--- config.mk ---
export PLATFORM = asap7
export DESIGN_NAME = cpu_controller
export DESIGN_NICKNAME = d
export VERILOG_FILES = /design/src/rtl/cpu_ctrl_pkg.sv /design/src/rtl/cpu_controller_instr_decoder.sv /design/src/rtl/cpu_controller.sv
export SDC_FILE = /design/constraint.sdc
export NUM_CORES = 1
export LEC_CHECK = 0
export ABC_CLOCK_PERIOD_IN_PS = 275
export BUFFER_PORTS_ARGS = -buffer_cell BUFx2_ASAP7_75t_R
export CAP_MARGIN = 15
export CORE_UTILIZATION = 46
export CORNER = TC
export DETAILED_ROUTE_END_ITERATION = 7
export PLACE_DENSITY = 0.87
export SKIP_CTS_REPAIR_TIMING = 1
export SYNTH_ARGS = -nofsm -noshare
export SYNTH_HDL_FRONTEND = slang
export SYNTH_SLANG_ARGS = --single-unit
export TNS_END_PERCENT = 5
--- constraint.sdc ---
# times in ps, capacitances in fF
create_clock -name clk -period 275 [get_ports clk]
set_input_delay 55 -clock clk [delete_from_list [all_inputs] [get_ports clk]]
set_output_delay 55 -clock clk [all_outputs]
set_load 10 [all_outputs]
--- src/rtl/cpu_ctrl_pkg.sv ---
// Shared types and encodings for the CPU controller: FSM states, ISA field codes,
// ALU / writeback select codes and the registered control-word bundle.
package cpu_ctrl_pkg;

  typedef enum logic [2:0] {
    S_WAIT,
    S_DECODE,
    S_WR_IMM,
    S_GET_A,
    S_GET_B,
    S_CALC,
    S_WR_REG,
    S_HALT
  } state_t;

  typedef enum logic [2:0] {
    K_MOV_IMM,
    K_MOV_REG,
    K_ADD,
    K_CMP,
    K_AND,
    K_MVN,
    K_UNDEF
  } kind_t;

  localparam logic [2:0] OPC_MOV = 3'b110;
  localparam logic [2:0] OPC_ALU = 3'b101;

  localparam logic [1:0] OP_MOV_REG = 2'b00;
  localparam logic [1:0] OP_MOV_IMM = 2'b10;
  localparam logic [1:0] OP_ADD     = 2'b00;
  localparam logic [1:0] OP_CMP     = 2'b01;
  localparam logic [1:0] OP_AND     = 2'b10;
  localparam logic [1:0] OP_MVN     = 2'b11;

  localparam logic [1:0] ALU_ADD = 2'b00;
  localparam logic [1:0] ALU_SUB = 2'b01;
  localparam logic [1:0] ALU_AND = 2'b10;
  localparam logic [1:0] ALU_MVN = 2'b11;

  localparam logic [1:0] WB_ALU = 2'b00;
  localparam logic [1:0] WB_PC  = 2'b01;
  localparam logic [1:0] WB_IMM = 2'b10;
  localparam logic [1:0] WB_MEM = 2'b11;

  typedef struct packed {
    logic       w;
    logic [2:0] r_addr;
    logic [2:0] w_addr;
    logic       w_en;
    logic       en_a;
    logic       en_b;
    logic [1:0] shift_op;
    logic       sel_a;
    logic       sel_b;
    logic [1:0] alu_op;
    logic       en_c;
    logic       en_status;
    logic [1:0] wb_sel;
  } ctrl_t;

  function automatic kind_t decode_kind(input logic [2:0] opcode, input logic [1:0] op);
    case ({opcode, op})
      {OPC_MOV, OP_MOV_IMM}: return K_MOV_IMM;
      {OPC_MOV, OP_MOV_REG}: return K_MOV_REG;
      {OPC_ALU, OP_ADD}:     return K_ADD;
      {OPC_ALU, OP_CMP}:     return K_CMP;
      {OPC_ALU, OP_AND}:     return K_AND;
      {OPC_ALU, OP_MVN}:     return K_MVN;
      default:               return K_UNDEF;
    endcase
  endfunction

endpackage

--- src/rtl/cpu_controller_instr_decoder.sv ---
// Combinational instruction field split plus the two sign-extended immediates.
// Field positions are fixed for a 16-bit instruction word.
module instr_decoder #(
  parameter int DATA_W = 16
) (
  input  logic [DATA_W-1:0] ir,
  output logic [2:0]        opcode,
  output logic [1:0]        op,
  output logic [2:0]        rn,
  output logic [2:0]        rd,
  output logic [1:0]        sh,
  output logic [2:0]        rm,
  output logic [DATA_W-1:0] sximm8,
  output logic [DATA_W-1:0] sximm5
);

  assign opcode = ir[15:13];
  assign op     = ir[12:11];
  assign rn     = ir[10:8];
  assign rd     = ir[7:5];
  assign sh     = ir[4:3];
  assign rm     = ir[2:0];

  assign sximm8 = {{(DATA_W-8){ir[7]}}, ir[7:0]};
  assign sximm5 = {{(DATA_W-5){ir[4]}}, ir[4:0]};

endmodule

--- src/rtl/cpu_controller.sv ---
// Instruction register and control FSM for the 16-bit datapath; all outputs registered.
// Optional feature: CPU_CTRL_ILLEGAL_TRAP_EN traps undefined encodings into HALT.
module cpu_controller
  import cpu_ctrl_pkg::*;
#(
  parameter int DATA_W = 16,
  parameter int REG_AW = 3
) (
  input  logic              clk,
  input  logic              rst_n,
  input  logic [DATA_W-1:0] in,
  input  logic              load,
  input  logic              s,
  output logic              w,
  output logic [REG_AW-1:0] r_addr,
  output logic [REG_AW-1:0] w_addr,
  output logic              w_en,
  output logic              en_A,
  output logic              en_B,
  output logic [1:0]        shift_op,
  output logic              sel_A,
  output logic              sel_B,
  output logic [1:0]        ALU_op,
  output logic              en_C,
  output logic              en_status,
  output logic [1:0]        wb_sel,
  output logic [DATA_W-1:0] sximm8,
  output logic [DATA_W-1:0] sximm5,
  output logic              illegal
);

  state_t            state_reg, state_next;
  logic [DATA_W-1:0] ir_reg, ir_next;
  logic              illegal_reg, illegal_next;
  ctrl_t             ctrl_reg, ctrl_next;
  logic [DATA_W-1:0] sximm8_reg, sximm5_reg;

  logic [2:0]        dec_opcode, dec_rn, dec_rd, dec_rm;
  logic [1:0]        dec_op, dec_sh;
  logic [DATA_W-1:0] dec_sximm8, dec_sximm5;
  kind_t             kind;

  // Decoding the next IR lets every output be registered yet line up with its state.
  instr_decoder #(.DATA_W(DATA_W)) u_decoder (
    .ir     (ir_next),
    .opcode (dec_opcode),
    .op     (dec_op),
    .rn     (dec_rn),
    .rd     (dec_rd),
    .sh     (dec_sh),
    .rm     (dec_rm),
    .sximm8 (dec_sximm8),
    .sximm5 (dec_sximm5)
  );

  assign kind = decode_kind(dec_opcode, dec_op);

  always_comb begin
    ir_next = ir_reg;
    if (state_reg == S_WAIT && load) begin
      ir_next = in;
    end
  end

  always_comb begin
    state_next   = state_reg;
    illegal_next = illegal_reg;
    case (state_reg)
      S_WAIT:   if (s) state_next = S_DECODE;
      S_DECODE: begin
        case (kind)
          K_MOV_IMM:           state_next = S_WR_IMM;
          K_MOV_REG, K_MVN:    state_next = S_GET_B;
          K_ADD, K_CMP, K_AND: state_next = S_GET_A;
          default: begin
`ifdef CPU_CTRL_ILLEGAL_TRAP_EN
            state_next   = S_HALT;
            illegal_next = 1'b1;
`else
            state_next   = S_WAIT;
`endif
          end
        endcase
      end
      S_WR_IMM: state_next = S_WAIT;
      S_GET_A:  state_next = S_GET_B;
      S_GET_B:  state_next = S_CALC;
      S_CALC:   state_next = (kind == K_CMP) ? S_WAIT : S_WR_REG;
      S_WR_REG: state_next = S_WAIT;
      S_HALT:   state_next = S_HALT;
      default:  state_next = S_WAIT;
    endcase
`ifndef CPU_CTRL_ILLEGAL_TRAP_EN
    illegal_next = 1'b0;
`endif
  end

  always_comb begin
    ctrl_next = '0;
    case (state_next)
      S_WAIT: ctrl_next.w = 1'b1;
      S_WR_IMM: begin
        ctrl_next.w_en   = 1'b1;
        ctrl_next.w_addr = dec_rn;
        ctrl_next.wb_sel = WB_IMM;
      end
      S_GET_A: begin
        ctrl_next.r_addr = dec_rn;
        ctrl_next.en_a   = 1'b1;
      end
      S_GET_B: begin
        ctrl_next.r_addr = dec_rm;
        ctrl_next.en_b   = 1'b1;
      end
      S_CALC, S_WR_REG: begin
        ctrl_next.en_c     = 1'b1;
        ctrl_next.shift_op = dec_sh;
        // MOV reg passes B through as 0 + B; the ALU-class op field already equals the ALU code.
        ctrl_next.sel_a    = (kind == K_MOV_REG);
        ctrl_next.alu_op   = (kind == K_MOV_REG) ? ALU_ADD : dec_op;
        if (state_next == S_CALC) begin
          ctrl_next.en_status = (kind == K_CMP);
        end else begin
          ctrl_next.w_en   = 1'b1;
          ctrl_next.w_addr = dec_rd;
          ctrl_next.wb_sel = WB_ALU;
        end
      end
      default: ctrl_next = '0;
    endcase
  end

  always_ff @(posedge clk) begin
    if (!rst_n) begin
      state_reg   <= S_WAIT;
      ir_reg      <= '0;
      illegal_reg <= 1'b0;
      ctrl_reg    <= '0;
      ctrl_reg.w  <= 1'b1;
      sximm8_reg  <= '0;
      sximm5_reg  <= '0;
    end else begin
      state_reg   <= state_next;
      ir_reg      <= ir_next;
      illegal_reg <= illegal_next;
      ctrl_reg    <= ctrl_next;
      sximm8_reg  <= dec_sximm8;
      sximm5_reg  <= dec_sximm5;
    end
  end

  assign w         = ctrl_reg.w;
  assign r_addr    = ctrl_reg.r_addr;
  assign w_addr    = ctrl_reg.w_addr;
  assign w_en      = ctrl_reg.w_en;
  assign en_A      = ctrl_reg.en_a;
  assign en_B      = ctrl_reg.en_b;
  assign shift_op  = ctrl_reg.shift_op;
  assign sel_A     = ctrl_reg.sel_a;
  assign sel_B     = ctrl_reg.sel_b;
  assign ALU_op    = ctrl_reg.alu_op;
  assign en_C      = ctrl_reg.en_c;
  assign en_status = ctrl_reg.en_status;
  assign wb_sel    = ctrl_reg.wb_sel;
  assign sximm8    = sximm8_reg;
  assign sximm5    = sximm5_reg;
  assign illegal   = illegal_reg;

endmodule

--- asap7_excerpts/config.mk ---
# Excerpt of asap7/config.mk
# The design's config.mk overrides what is set with ?=.
export DONT_USE_CELLS          = *x1p*_ASAP7* *xp*_ASAP7*
export DONT_USE_CELLS          += SDF* ICG*
export PLACE_DENSITY ?= 0.60
export MIN_ROUTING_LAYER       ?= M2
export MIN_CLK_ROUTING_LAYER   ?= M4
export MAX_ROUTING_LAYER       ?= M7
--- asap7_excerpts/tech.lef ---
# Excerpt of asap7/lef/asap7_tech_1x_201209.lef
LAYER M2
  TYPE ROUTING ;
  DIRECTION HORIZONTAL ;
  WIDTH 0.018 ;
  PITCH 0.045 0.036 ;
END M2
LAYER M3
  TYPE ROUTING ;
  DIRECTION VERTICAL ;
  PITCH 0.036 ;
  WIDTH 0.018 ;
END M3
LAYER M4
  TYPE ROUTING ;
  DIRECTION HORIZONTAL ;
  PITCH 0.048 ;
  WIDTH 0.024 ;
END M4
LAYER M5
  TYPE ROUTING ;
  DIRECTION VERTICAL ;
  PITCH 0.048 ;
  WIDTH 0.024 ;
END M5
LAYER M6
  TYPE ROUTING ;
  DIRECTION HORIZONTAL ;
  PITCH 0.064 ;
  WIDTH 0.032 ;
END M6
LAYER M7
  TYPE ROUTING ;
  DIRECTION VERTICAL ;
  PITCH 0.064 ;
  WIDTH 0.032 ;
  TYPE ROUTING ;
  DIRECTION VERTICAL ;
END M7
# Excerpt of asap7/lef/asap7sc7p5t_28_R_1x_220121a.lef
SITE asap7sc7p5t
  CLASS CORE ;
  SIZE 0.054 BY 0.270 ;
END asap7sc7p5t
--- asap7_excerpts/setRC.tcl ---
# Excerpt of asap7/setRC.tcl
# Resistance in kohm and capacitance in fF, per um of wire. Final timing uses extracted values instead.
set_layer_rc -layer M2 -resistance 4.62311E-02 -capacitance 1.84542E-01
set_layer_rc -layer M3 -resistance 3.63251E-02 -capacitance 1.53955E-01
set_layer_rc -layer M4 -resistance 2.03083E-02 -capacitance 1.89434E-01
set_layer_rc -layer M5 -resistance 1.93005E-02 -capacitance 1.71593E-01
set_layer_rc -layer M6 -resistance 1.18619E-02 -capacitance 1.76146E-01
set_layer_rc -layer M7 -resistance 1.25311E-02 -capacitance 1.47030E-01
set_wire_rc -signal -resistance 3.23151E-02 -capacitance 1.73323E-01
set_wire_rc -clock -resistance 5.13971E-02 -capacitance 1.44549E-01
--- asap7_excerpts/cells.lib ---
/* Parts of the Liberty data used for synthesis and timing (excerpt, values as in the source).
   Cells: for some kinds of gate, the type with the most instances after synthesis of run 1. It also
   covers part of the worst setup path after layout of run 1. Some of that path's arcs have their
   delay table, in full. Of an arc's conditions, only those that set its delay on the path are kept.
   Units and nominal conditions, the same in each file, are given once. Other cells, attributes and
   tables are omitted. */
/* asap7/lib/NLDM/asap7sc7p5t_AO_RVT_TT_nldm_211120.lib.gz */
library (asap7sc7p5t_AO_RVT_TT_nldm_211120) {
  delay_model : table_lookup;
  capacitive_load_unit (1,ff);
  leakage_power_unit : "1pW";
  time_unit : "1ps";
  voltage_unit : "1V";
  nom_temperature : 25;
  nom_voltage : 0.7;
  operating_conditions (PVT_0P7V_25C) {
    process : 1;
    temperature : 25;
    voltage : 0.7;
  }
  lu_table_template (delay_template_7x7_x1) {
    variable_1 : input_net_transition;
    variable_2 : total_output_net_capacitance;
  }
  cell (AO22x2_ASAP7_75t_R) {
    area : 0.1458;
    pin (Y) {
      direction : output;
      function : "(A1 * A2) + (B1 * B2)";
      timing () {
        related_pin : "A2";
        timing_sense : positive_unate;
        timing_type : combinational;
        when : "(A1 * !B1 * B2)";
        cell_fall (delay_template_7x7_x1) {
          index_1 ("5, 10, 20, 40, 80, 160, 320");
          index_2 ("1.44, 2.88, 5.76, 11.52, 23.04, 46.08, 92.16");
          values ( \
            "25.943, 29.4451, 35.2317, 45.3523, 64.4331, 101.992, 176.892", \
            "27.2748, 30.7822, 36.5684, 46.6919, 65.7679, 103.333, 178.233", \
            "29.8094, 33.3135, 39.0986, 49.2221, 68.3119, 105.872, 180.775", \
            "34.6502, 38.1389, 43.9374, 54.0819, 73.163, 110.719, 185.619", \
            "42.0135, 45.7308, 51.7331, 62.0947, 81.2507, 118.833, 193.718", \
            "52.4696, 56.4882, 62.8278, 73.4238, 92.7652, 130.578, 205.333", \
            "67.4902, 72.0252, 78.8625, 89.8526, 109.439, 147.077, 222.075" \
          );
        }
      }
    }
    pin (A1) {
      direction : input;
      capacitance : 0.510194;
      rise_capacitance : 0.510194;
      fall_capacitance : 0.509148;
    }
    pin (A2) {
      direction : input;
      capacitance : 0.558678;
      rise_capacitance : 0.552116;
      fall_capacitance : 0.558678;
    }
    pin (B1) {
      direction : input;
      capacitance : 0.546109;
      rise_capacitance : 0.546109;
      fall_capacitance : 0.537744;
    }
    pin (B2) {
      direction : input;
      capacitance : 0.584891;
      rise_capacitance : 0.584861;
      fall_capacitance : 0.584891;
    }
  }
}
/* asap7/lib/NLDM/asap7sc7p5t_INVBUF_RVT_TT_nldm_220122.lib.gz */
library (asap7sc7p5t_INVBUF_RVT_TT_nldm_211120) {
  lu_table_template (delay_template_7x7_x1) {
    variable_1 : input_net_transition;
    variable_2 : total_output_net_capacitance;
  }
  cell (BUFx2_ASAP7_75t_R) {
    area : 0.0729;
    leakage_power () {
      value : 136.426;
    }
    pin (Y) {
      direction : output;
      function : "A";
    }
    pin (A) {
      direction : input;
      capacitance : 0.534279;
      rise_capacitance : 0.534279;
      fall_capacitance : 0.53423;
    }
  }
  cell (BUFx3_ASAP7_75t_R) {
    area : 0.08748;
    pin (Y) {
      direction : output;
      function : "A";
      timing () {
        related_pin : "A";
        timing_sense : positive_unate;
        timing_type : combinational;
        cell_rise (delay_template_7x7_x1) {
          index_1 ("5, 10, 20, 40, 80, 160, 320");
          index_2 ("1.44, 2.88, 5.76, 11.52, 23.04, 46.08, 92.16");
          values ( \
            "15.3359, 17.743, 21.9643, 29.8402, 45.2127, 75.7325, 136.685", \
            "17.108, 19.5031, 23.7218, 31.6066, 46.9681, 77.5072, 138.462", \
            "20.3993, 22.7706, 26.961, 34.7612, 50.1283, 80.6707, 141.619", \
            "25.6271, 28.069, 32.3295, 40.228, 55.5787, 85.9752, 146.954", \
            "32.6833, 35.2581, 39.5581, 47.4627, 62.842, 93.3083, 154.336", \
            "41.9449, 44.8229, 49.3642, 57.2867, 72.6131, 103.187, 164.469", \
            "53.6869, 56.99, 62.0785, 70.2437, 85.4655, 115.86, 176.886" \
          );
        }
      }
    }
    pin (A) {
      direction : input;
      capacitance : 0.62959;
      rise_capacitance : 0.62959;
      fall_capacitance : 0.629566;
    }
  }
  cell (INVx1_ASAP7_75t_R) {
    area : 0.04374;
    leakage_power () {
      value : 51.1588;
    }
    pin (Y) {
      direction : output;
      function : "!A";
    }
    pin (A) {
      direction : input;
      capacitance : 0.619928;
      rise_capacitance : 0.619928;
      fall_capacitance : 0.619647;
    }
  }
}
/* asap7/lib/NLDM/asap7sc7p5t_OA_RVT_TT_nldm_211120.lib.gz */
library (asap7sc7p5t_OA_RVT_TT_nldm_211120) {
  cell (OA211x2_ASAP7_75t_R) {
    area : 0.11664;
    leakage_power () {
      value : 158.446;
    }
    pin (Y) {
      direction : output;
      function : "(A1 * B * C) + (A2 * B * C)";
    }
    pin (A1) {
      direction : input;
      capacitance : 0.488092;
      rise_capacitance : 0.483123;
      fall_capacitance : 0.488092;
    }
    pin (A2) {
      direction : input;
      capacitance : 0.516908;
      rise_capacitance : 0.516651;
      fall_capacitance : 0.516908;
    }
    pin (B) {
      direction : input;
      capacitance : 0.393812;
      rise_capacitance : 0.393812;
      fall_capacitance : 0.387549;
    }
    pin (C) {
      direction : input;
      capacitance : 0.404454;
      rise_capacitance : 0.404454;
      fall_capacitance : 0.395856;
    }
  }
}
/* asap7/lib/NLDM/asap7sc7p5t_SEQ_RVT_TT_nldm_220123.lib */
library (asap7sc7p5t_SEQ_RVT_TT_nldm_220123) {
  cell (DFFHQNx1_ASAP7_75t_R) {
    area : 0.2916;
    leakage_power () {
      value : 229.737;
    }
    pin (QN) {
      direction : output;
      function : "IQN";
    }
    pin (CLK) {
      direction : input;
      capacitance : 0.474736;
      rise_capacitance : 0.474467;
      fall_capacitance : 0.474736;
    }
    pin (D) {
      direction : input;
      capacitance : 0.558822;
      rise_capacitance : 0.558822;
      fall_capacitance : 0.555706;
    }
    ff (IQN,IQNN) {
      clocked_on : "CLK";
      next_state : "!D";
    }
  }
}
/* asap7/lib/NLDM/asap7sc7p5t_SIMPLE_RVT_TT_nldm_211120.lib.gz */
library (asap7sc7p5t_SIMPLE_RVT_TT_nldm_211120) {
  cell (AND2x2_ASAP7_75t_R) {
    area : 0.08748;
    leakage_power () {
      value : 149.786;
    }
    pin (Y) {
      direction : output;
      function : "(A * B)";
    }
    pin (A) {
      direction : input;
      capacitance : 0.483326;
      rise_capacitance : 0.483326;
      fall_capacitance : 0.470103;
    }
    pin (B) {
      direction : input;
      capacitance : 0.526322;
      rise_capacitance : 0.526025;
      fall_capacitance : 0.526322;
    }
  }
}
# The excerpt's cells in the synthesized netlist of run 1
[synth_cell_usage] cell_type="BUFx2" count=45 area_um2=3.280
[synth_cell_usage] cell_type="DFFHQNx1" count=37 area_um2=10.789
[synth_cell_usage] cell_type="INVx1" count=37 area_um2=1.618
[synth_cell_usage] cell_type="AND2x2" count=18 area_um2=1.575
[synth_cell_usage] cell_type="OA211x2" count=14 area_um2=1.633
[synth_cell_usage] cell_type="AO22x2" count=1 area_um2=0.146
[synth_cell_usage] cell_type="other types (22)" count=75 area_um2=7.669
[synth_cell_usage] cell_type="all cells" count=227 area_um2=26.711

# Slew, load and delay along the final worst setup path of run 1
# With extracted wires. A load is pins plus wire; the timer also models wire resistance, so a delay can differ from the table's value at that load.
[layout_path_start] kind="flip-flop to flip-flop" launch_clock_arrival_ps=52.3
[layout_path_arcs] cell_type="DFFHQNx1" pins="CLK->QN" edges="rise->rise" input_wire_delay_ps=0.0 input_transition_ps=35.3 load_fF=1.97 arc_delay_ps=63.7 t_out_ps=116.0
[layout_path_arcs] cell_type="BUFx3" pins="A->Y" edges="rise->rise" input_wire_delay_ps=0.4 input_transition_ps=29.9 load_fF=3.52 arc_delay_ps=26.2 t_out_ps=142.5
[layout_path_arcs] cell_type="NAND2x2" pins="A->Y" edges="rise->fall" input_wire_delay_ps=0.4 input_transition_ps=15.3 load_fF=2.04 arc_delay_ps=10.6 t_out_ps=153.6
[layout_path_arcs] cell_type="OR5x1" pins="E->Y" edges="fall->fall" input_wire_delay_ps=0.2 input_transition_ps=12.3 load_fF=0.84 arc_delay_ps=47.7 t_out_ps=201.5
[layout_path_arcs] cell_type="AO22x2" pins="A2->Y" edges="fall->fall" input_wire_delay_ps=0.1 input_transition_ps=16.8 load_fF=1.96 arc_delay_ps=30.2 t_out_ps=231.8
[layout_path_arcs] cell_type="AO221x1" pins="A2->Y" edges="fall->fall" input_wire_delay_ps=0.1 input_transition_ps=13.5 load_fF=1.71 arc_delay_ps=36.2 t_out_ps=268.1
[layout_path_arcs] cell_type="NAND2x1" pins="B->Y" edges="fall->rise" input_wire_delay_ps=0.1 input_transition_ps=19.1 load_fF=2.88 arc_delay_ps=22.2 t_out_ps=290.4
[layout_path_arcs] cell_type="AO32x1" pins="B1->Y" edges="rise->rise" input_wire_delay_ps=0.3 input_transition_ps=34.2 load_fF=0.72 arc_delay_ps=31.4 t_out_ps=322.1
[layout_capture] arrival_ps=322.2 required_time_ps=314.4 slack_ps=-7.8

==> flow_summary.json, run 1 <==
{
  "rows": 27,
  "ios": 73,
  "startpoint": "state_reg[2]$_SDFF_PN0_",
  "dr.pass1.iters": 2,
  "maxCapViolCount": 0,
  "peakVddDrop_mv": 3.20,
  "fin_ws_ps": -7.78,
  "insertedDiodeCount": 0,
  "hold_violations": 0,
  "cts_tree": "built",
  "dp_cells": 327,
  "p_per_area_nw_per_um2": 12500,
  "path_class": "reg2reg",
  "cp-start-kind": "flop",
  "finalCritPeriodShare": 1.03,
  "synth_seq_cells": 37,
  "violations": "negative setup slack",
  "portBuffers": 69,
  "fin_cells": 337,
  "leakage_nw": 32.7,
  "dieWidth_um": 9.62,
  "crit_chain": "BUFx3 -> NAND2x2 -> OR5x1 -> AO22x2 -> AO221x1 -> NAND2x1 -> AO32x1",
  "critPathCaptureType": "flop",
  "power_uw": 415,
  "critPathMaxStageDelay_ps": 64,
  "post-place-ws_ps": -17.8,
  "drt_iter0_drc": 24,
  "path_clk_slew_ps": 35,
  "cts_buffers": 5,
  "rsz0062_at_grt": "true",
  "worst_pin_slew_ps": 79.4,
  "routed_wl_um": 492,
  "reg2reg_depth": 7,
  "synth_area_leader_cell": "DFFHQNx1",
  "clock-skew-final_ps": 4.72,
  "relSlewSlack": 0.752,
  "place_area_um2": 31.8,
  "wl_m4_um": 70,
  "clock_path_buffers": 2,
  "arrival_ps": 322,
  "avgSynthCellArea_um2": 0.118,
  "synthesis.area_um2": 26.7,
  "cts.sinks": 37,
  "vias": 1881,
  "grt_max_degree": 18,
  "largest_reg_flops": 16,
  "routabilityCongestion": 0.485,
  "clk_latency_ps": 53,
  "place_hpwl_um": 406,
  "drc": 0,
  "drive_gt1_frac": 0.569,
  "syn2layout_area_growth_pct": 24.7,
  "critPathSlowestCell": "DFFHQNx1",
  "wl_m3_um": 217,
  "cp_max_fo": 5,
  "hold_start": "in[0]",
  "yosys-top-cells-area": "DFFHQNx1 40%, BUFx2 12%, OA211x2 6.1%",
  "wl_per_cell_um": 1.46,
  "dieArea_um2": 92.5,
  "cp.buffers_inverters": 1,
  "netlist_instances": 227,
  "wl_m2_um": 170,
  "ys_warn_count": 1,
  "fin_hold_ws_ps": 30.2,
  "ant_nets": 0,
  "path_depth": 7,
  "via_per_inst": 5.58,
  "final_nets": 302,
  "grt_usage": 0.0659,
  "netlist.area_leader.share": 0.404,
  "core_area_um2": 55.1,
  "grt_overflow": 0,
  "crit_family": "compound AO/OA/AOI/OAI gates",
  "fp.dieH_um": 9.62,
  "outcome": "finished with violations",
  "cts-root-buf": "BUFx2",
  "grt_pass1_vias": 1785,
  "holdPathStages": 2,
  "cp.required_ps": 314,
  "cts-htree-levels": 2,
  "hold_path.class": "in2reg",
  "grt_pass1_wl_um": 764,
  "final_area_um2": 33.3,
  "setup-violations-final": 10,
  "netlist-cell-type-count": 28,
  "post-route-min-period_ps": 283,
  "finalSetupTns_ps": -38.6,
  "slew_viol_final": 0,
  "reg2reg_from": "state_reg[2]$_SDFF_PN0_",
  "final_util": 0.604,
  "seq_area_frac_synth": 0.404,
  "fmax_ghz": 3.54,
  "start_util": 0.485
}
==> logic make-up (layout without fill, tap and decap cells) <==
group	after synthesis	after routing	synth area share
AND/OR/NAND/NOR	70	70	0.248
other	1	3	0.00164
buffers and inverters	83	137	0.189
AO/OA/AOI/OAI	36	36	0.158
flip-flops	37	37	0.404
==> where the power goes <==
| part | switching [mW] | leakage (nW) | total, mW | internal, mW |
|---|---|---|---|---|
| registers | 0.00289 | 8.22 | 0.168 | 0.165 |
| clock network | 0.0538 | 1.67 | 0.139 | 0.0848 |
| logic | 0.0740 | 22.8 | 0.109 | 0.0345 |
==> metal layers <==
| metal | track usage | share of wire | vias to the layer above |
|---|---|---|---|
| M1 | - | - | 794 |
| M2 | 0.135 | 0.35 | 915 |
| M3 | 0.128 | 0.44 | 129 |
| M4 | 0.0356 | 0.14 | 43 |
| M5 | 0.0238 | 0.067 | 0 |
| M6 | 0 | 0 | 0 |
| M7 | 0 | 0 | - |
==> area by class of cell <==
class,count,area [um^2]
tie cells,3,0.131
well taps,54,1.57
inverters,37,1.62
fillers,300,21.8
flip-flops and latches,37,10.8
clock buffers,8,1.21
multi-input cells,106,10.9
repair buffers,92,7.04
==> cells in the final DEF (no fill, tap or decap) <==
cell type	netlist	routed
AO32x1	3	3
OA211x2	14	14
OAI21x1	1	1
OR5x1	2	2
NAND2x2	0	2
OA31x2	1	1
TIELOx1	1	3
AO21x2	1	1
OA21x2	7	7
NAND3x1	1	1
OR3x1	7	7
OR2x2	13	13
AO221x1	1	1
BUFx3	0	23
BUFx10	0	2
INVx1	37	37
AO31x2	1	1
AND4x2	1	1
AND2x2	18	18
OR2x6	1	1
AND3x1	5	5
NOR2x1	11	11
DFFHQNx1	37	37
AO21x1	5	5
AOI21x1	1	1
AO22x2	1	1
BUFx2	45	74
AND5x2	1	1
NAND2x1	7	5
OR4x1	3	3
BUFx24	0	1
==> cell usage after synthesis <==
cell / number
AND2x2: 18
AND3x1: 5
AND4x2: 1
AND5x2: 1
AO21x1: 5
AO21x2: 1
AO221x1: 1
AO22x2: 1
AO31x2: 1
AO32x1: 3
AOI21x1: 1
BUFx2: 45
BUFx6f: 1
DFFHQNx1: 37
INVx1: 37
NAND2x1: 7
NAND3x1: 1
NOR2x1: 11
OA211x2: 14
OA21x2: 7
OA31x2: 1
OAI21x1: 1
OR2x2: 13
OR2x6: 1
OR3x1: 7
OR4x1: 3
OR5x1: 2
TIELOx1: 1
==> path summary, 6_finish.rpt <==
path         slack (ps)                    to
max reg2reg          -8  r_addr[1]$_SDFF_PN0_
min reg2reg          90  ir_reg[8]$_SDFF_PN0_
min                  30  ir_reg[0]$_SDFF_PN0_
max                  -8  r_addr[1]$_SDFF_PN0_
No activity file was read; power rests on OpenSTA's default activity.
==> run 2, diff against run 1 <==
--- a/config.mk
+++ b/config.mk
@@ -8,6 +8,7 @@
 export ABC_CLOCK_PERIOD_IN_PS = 275
 export BUFFER_PORTS_ARGS = -buffer_cell BUFx2_ASAP7_75t_R
 export CAP_MARGIN = 15
+export CORE_ASPECT_RATIO = 0.8
 export CORE_UTILIZATION = 46
 export CORNER = TC
 export DETAILED_ROUTE_END_ITERATION = 7
==> run 2 against run 1 <==
- the flow still finishes with violations (negative setup slack)
- design area decreased by 2.1%
- sequential share of layout area increased by 0.71 points
- cell count decreased by 1.8%
==> flow_summary.json, run 2 (same netlist as run 1, synthesis figures left out) <==
{
  "grt_usage": 0.0706,
  "cts_buffers": 5,
  "clk_latency_ps": 52,
  "rows": 24,
  "routed_wl_um": 510,
  "vias": 1943,
  "slew_viol_final": 0,
  "path_class": "reg2reg",
  "dr.pass1.iters": 4,
  "cts_tree": "built",
  "wl_per_cell_um": 1.54,
  "reg2reg_from": "state_reg[2]$_SDFF_PN0_",
  "critPathCaptureType": "flop",
  "reg2reg_depth": 7,
  "largest_reg_flops": 16,
  "wl_m3_um": 228,
  "seqCellArea_um2": 10.8,
  "core_area_um2": 54.9,
  "multiInputGateArea_um2": 10.9,
  "post-route-min-period_ps": 282,
  "r2r_slack_ps": -7,
  "fillers": 307,
  "fin_ws_ps": -6.94,
  "hold_violations": 0,
  "final_common_cell": "BUFx2",
  "cp-start-kind": "flop",
  "cp_max_fo": 5,
  "ios": 73,
  "peakVddDrop_mv": 2.61,
  "clock_path_buffers": 2,
  "dieArea_um2": 92.7,
  "grt_pass1_wl_um": 829,
  "drt_iter0_drc": 19,
  "arrival_ps": 322,
  "wl_m4_um": 56,
  "via_per_inst": 5.87,
  "worst_r2r_endpoint": "r_addr[0]$_SDFF_PN0_",
  "place_hpwl_um": 424,
  "cts-root-buf": "BUFx2",
  "crit_chain": "BUFx3 -> NAND2x2 -> OR5x1 -> AO22x2 -> AO221x1 -> NAND2x1 -> AO32x1",
  "leakage_nw": 31.9,
  "wl_m2_um": 197,
  "critPathSlowestCell": "DFFHQNx1",
  "finalCritPeriodShare": 1.03,
  "rsz0062_at_grt": "true",
  "maxCapViolCount": 0,
  "crit_path_end": "r_addr[0]$_SDFF_PN0_",
  "cp.required_ps": 315,
  "drive_gt1_frac": 0.565,
  "routabilityCongestion": 0.498,
  "dieWidth_um": 10.5,
  "portBuffers": 69,
  "insertedDiodeCount": 0,
  "place_area_um2": 31.8,
  "syn2layout_area_growth_pct": 22.1,
  "relSlewSlack": 0.753,
  "hold_path.class": "in2reg",
  "p_per_area_nw_per_um2": 11100,
  "cts-htree-levels": 2,
  "worst_pin_slew_ps": 79.0,
  "final_nets": 303,
  "path_clk_slew_ps": 33,
  "cts.sinks": 37,
  "startpoint": "state_reg[2]$_SDFF_PN0_",
  "final_area_um2": 32.6,
  "critPathMaxStageDelay_ps": 64,
  "ant_nets": 0,
  "final_cell_mix": "74 x BUFx2, 37 x DFFHQNx1, 37 x INVx1",
  "clock-skew-final_ps": 4.05,
  "post-place-ws_ps": -13.6,
  "grt_max_degree": 25,
  "fp.dieH_um": 8.82,
  "violations": "negative setup slack",
  "setup-violations-final": 8,
  "drc": 0,
  "fmax_ghz": 3.55,
  "grt_overflow": 0,
  "grt_pass1_vias": 1841,
  "start_util": 0.486,
  "outcome": "finished with violations"
}
-- run 2: changes by cell type in the layout (fill, tap and decap cells not counted) --
cell / previous run / this run
BUFx24: 1 / 0
INVx3: 0 / 1
BUFx3: 23 / 24
BUFx10: 2 / 1
NAND2x1: 5 / 6
NAND2x2: 2 / 1
-- run 2: per-layer routing --
metal,vias up,GRT usage,part of all wire
M3,141,0.127,0.45
M7,-,0,0
M6,0,0,0
M5,0,0.0241,0.055
M4,47,0.0380,0.11
M2,960,0.157,0.39
M1,795,-,-
-- run 2: through the flow --
stage                      util  std cells  setup TNS, ps  total power [mW]  hold slack, ps
after floorplan               -        229          -72.4             0.270            67.3
after global placement    0.579        323          -85.6             0.283            90.8
after detailed placement  0.579        323           -128             0.284            90.8
after CTS                 0.591        330          -44.8             0.365            29.2
after global routing      0.593        331          -82.7             0.373            26.0
final                     0.593        331          -24.6             0.363            30.5
-- run 2: power by group --
part | total [mW] | switching (mW) | internal [mW]
logic | 0.108 | 0.0741 | 0.0343
clock network | 0.0868 | 0.0516 | 0.0353
registers | 0.168 | 0.00292 | 0.165
-- run 2: worst min path at each step --
stage	slack [ps]	start	to	cells after the start
floorplan	67	in[11]	ir_reg[11]$_SDFF_PN0_	2
global placement	91	ir_reg[9]$_SDFF_PN0_	ir_reg[9]$_SDFF_PN0_	3
detailed placement	91	ir_reg[8]$_SDFF_PN0_	ir_reg[8]$_SDFF_PN0_	3
CTS	29	in[5]	ir_reg[5]$_SDFF_PN0_	2
global route	26	in[5]	ir_reg[5]$_SDFF_PN0_	2
finish	31	in[11]	ir_reg[11]$_SDFF_PN0_	3
-- run 2: cell type report --
type,instances,area share
flip-flops and latches,37,0.331
tie cells,3,0.00403
clock buffers,6,0.0174
multi-input cells,106,0.334
well taps,48,0.0429
repair buffers,93,0.219
clock inverters,1,0.00224
inverters,37,0.0496
-- run 2: worst max-delay path: cells and delay by family (launching register included) --
kind | cells | cell delay [ps]
flip-flops | 1 | 64
buffers and inverters | 1 | 27
AND/OR/NAND/NOR | 3 | 79
AO/OA/AOI/OAI | 3 | 98
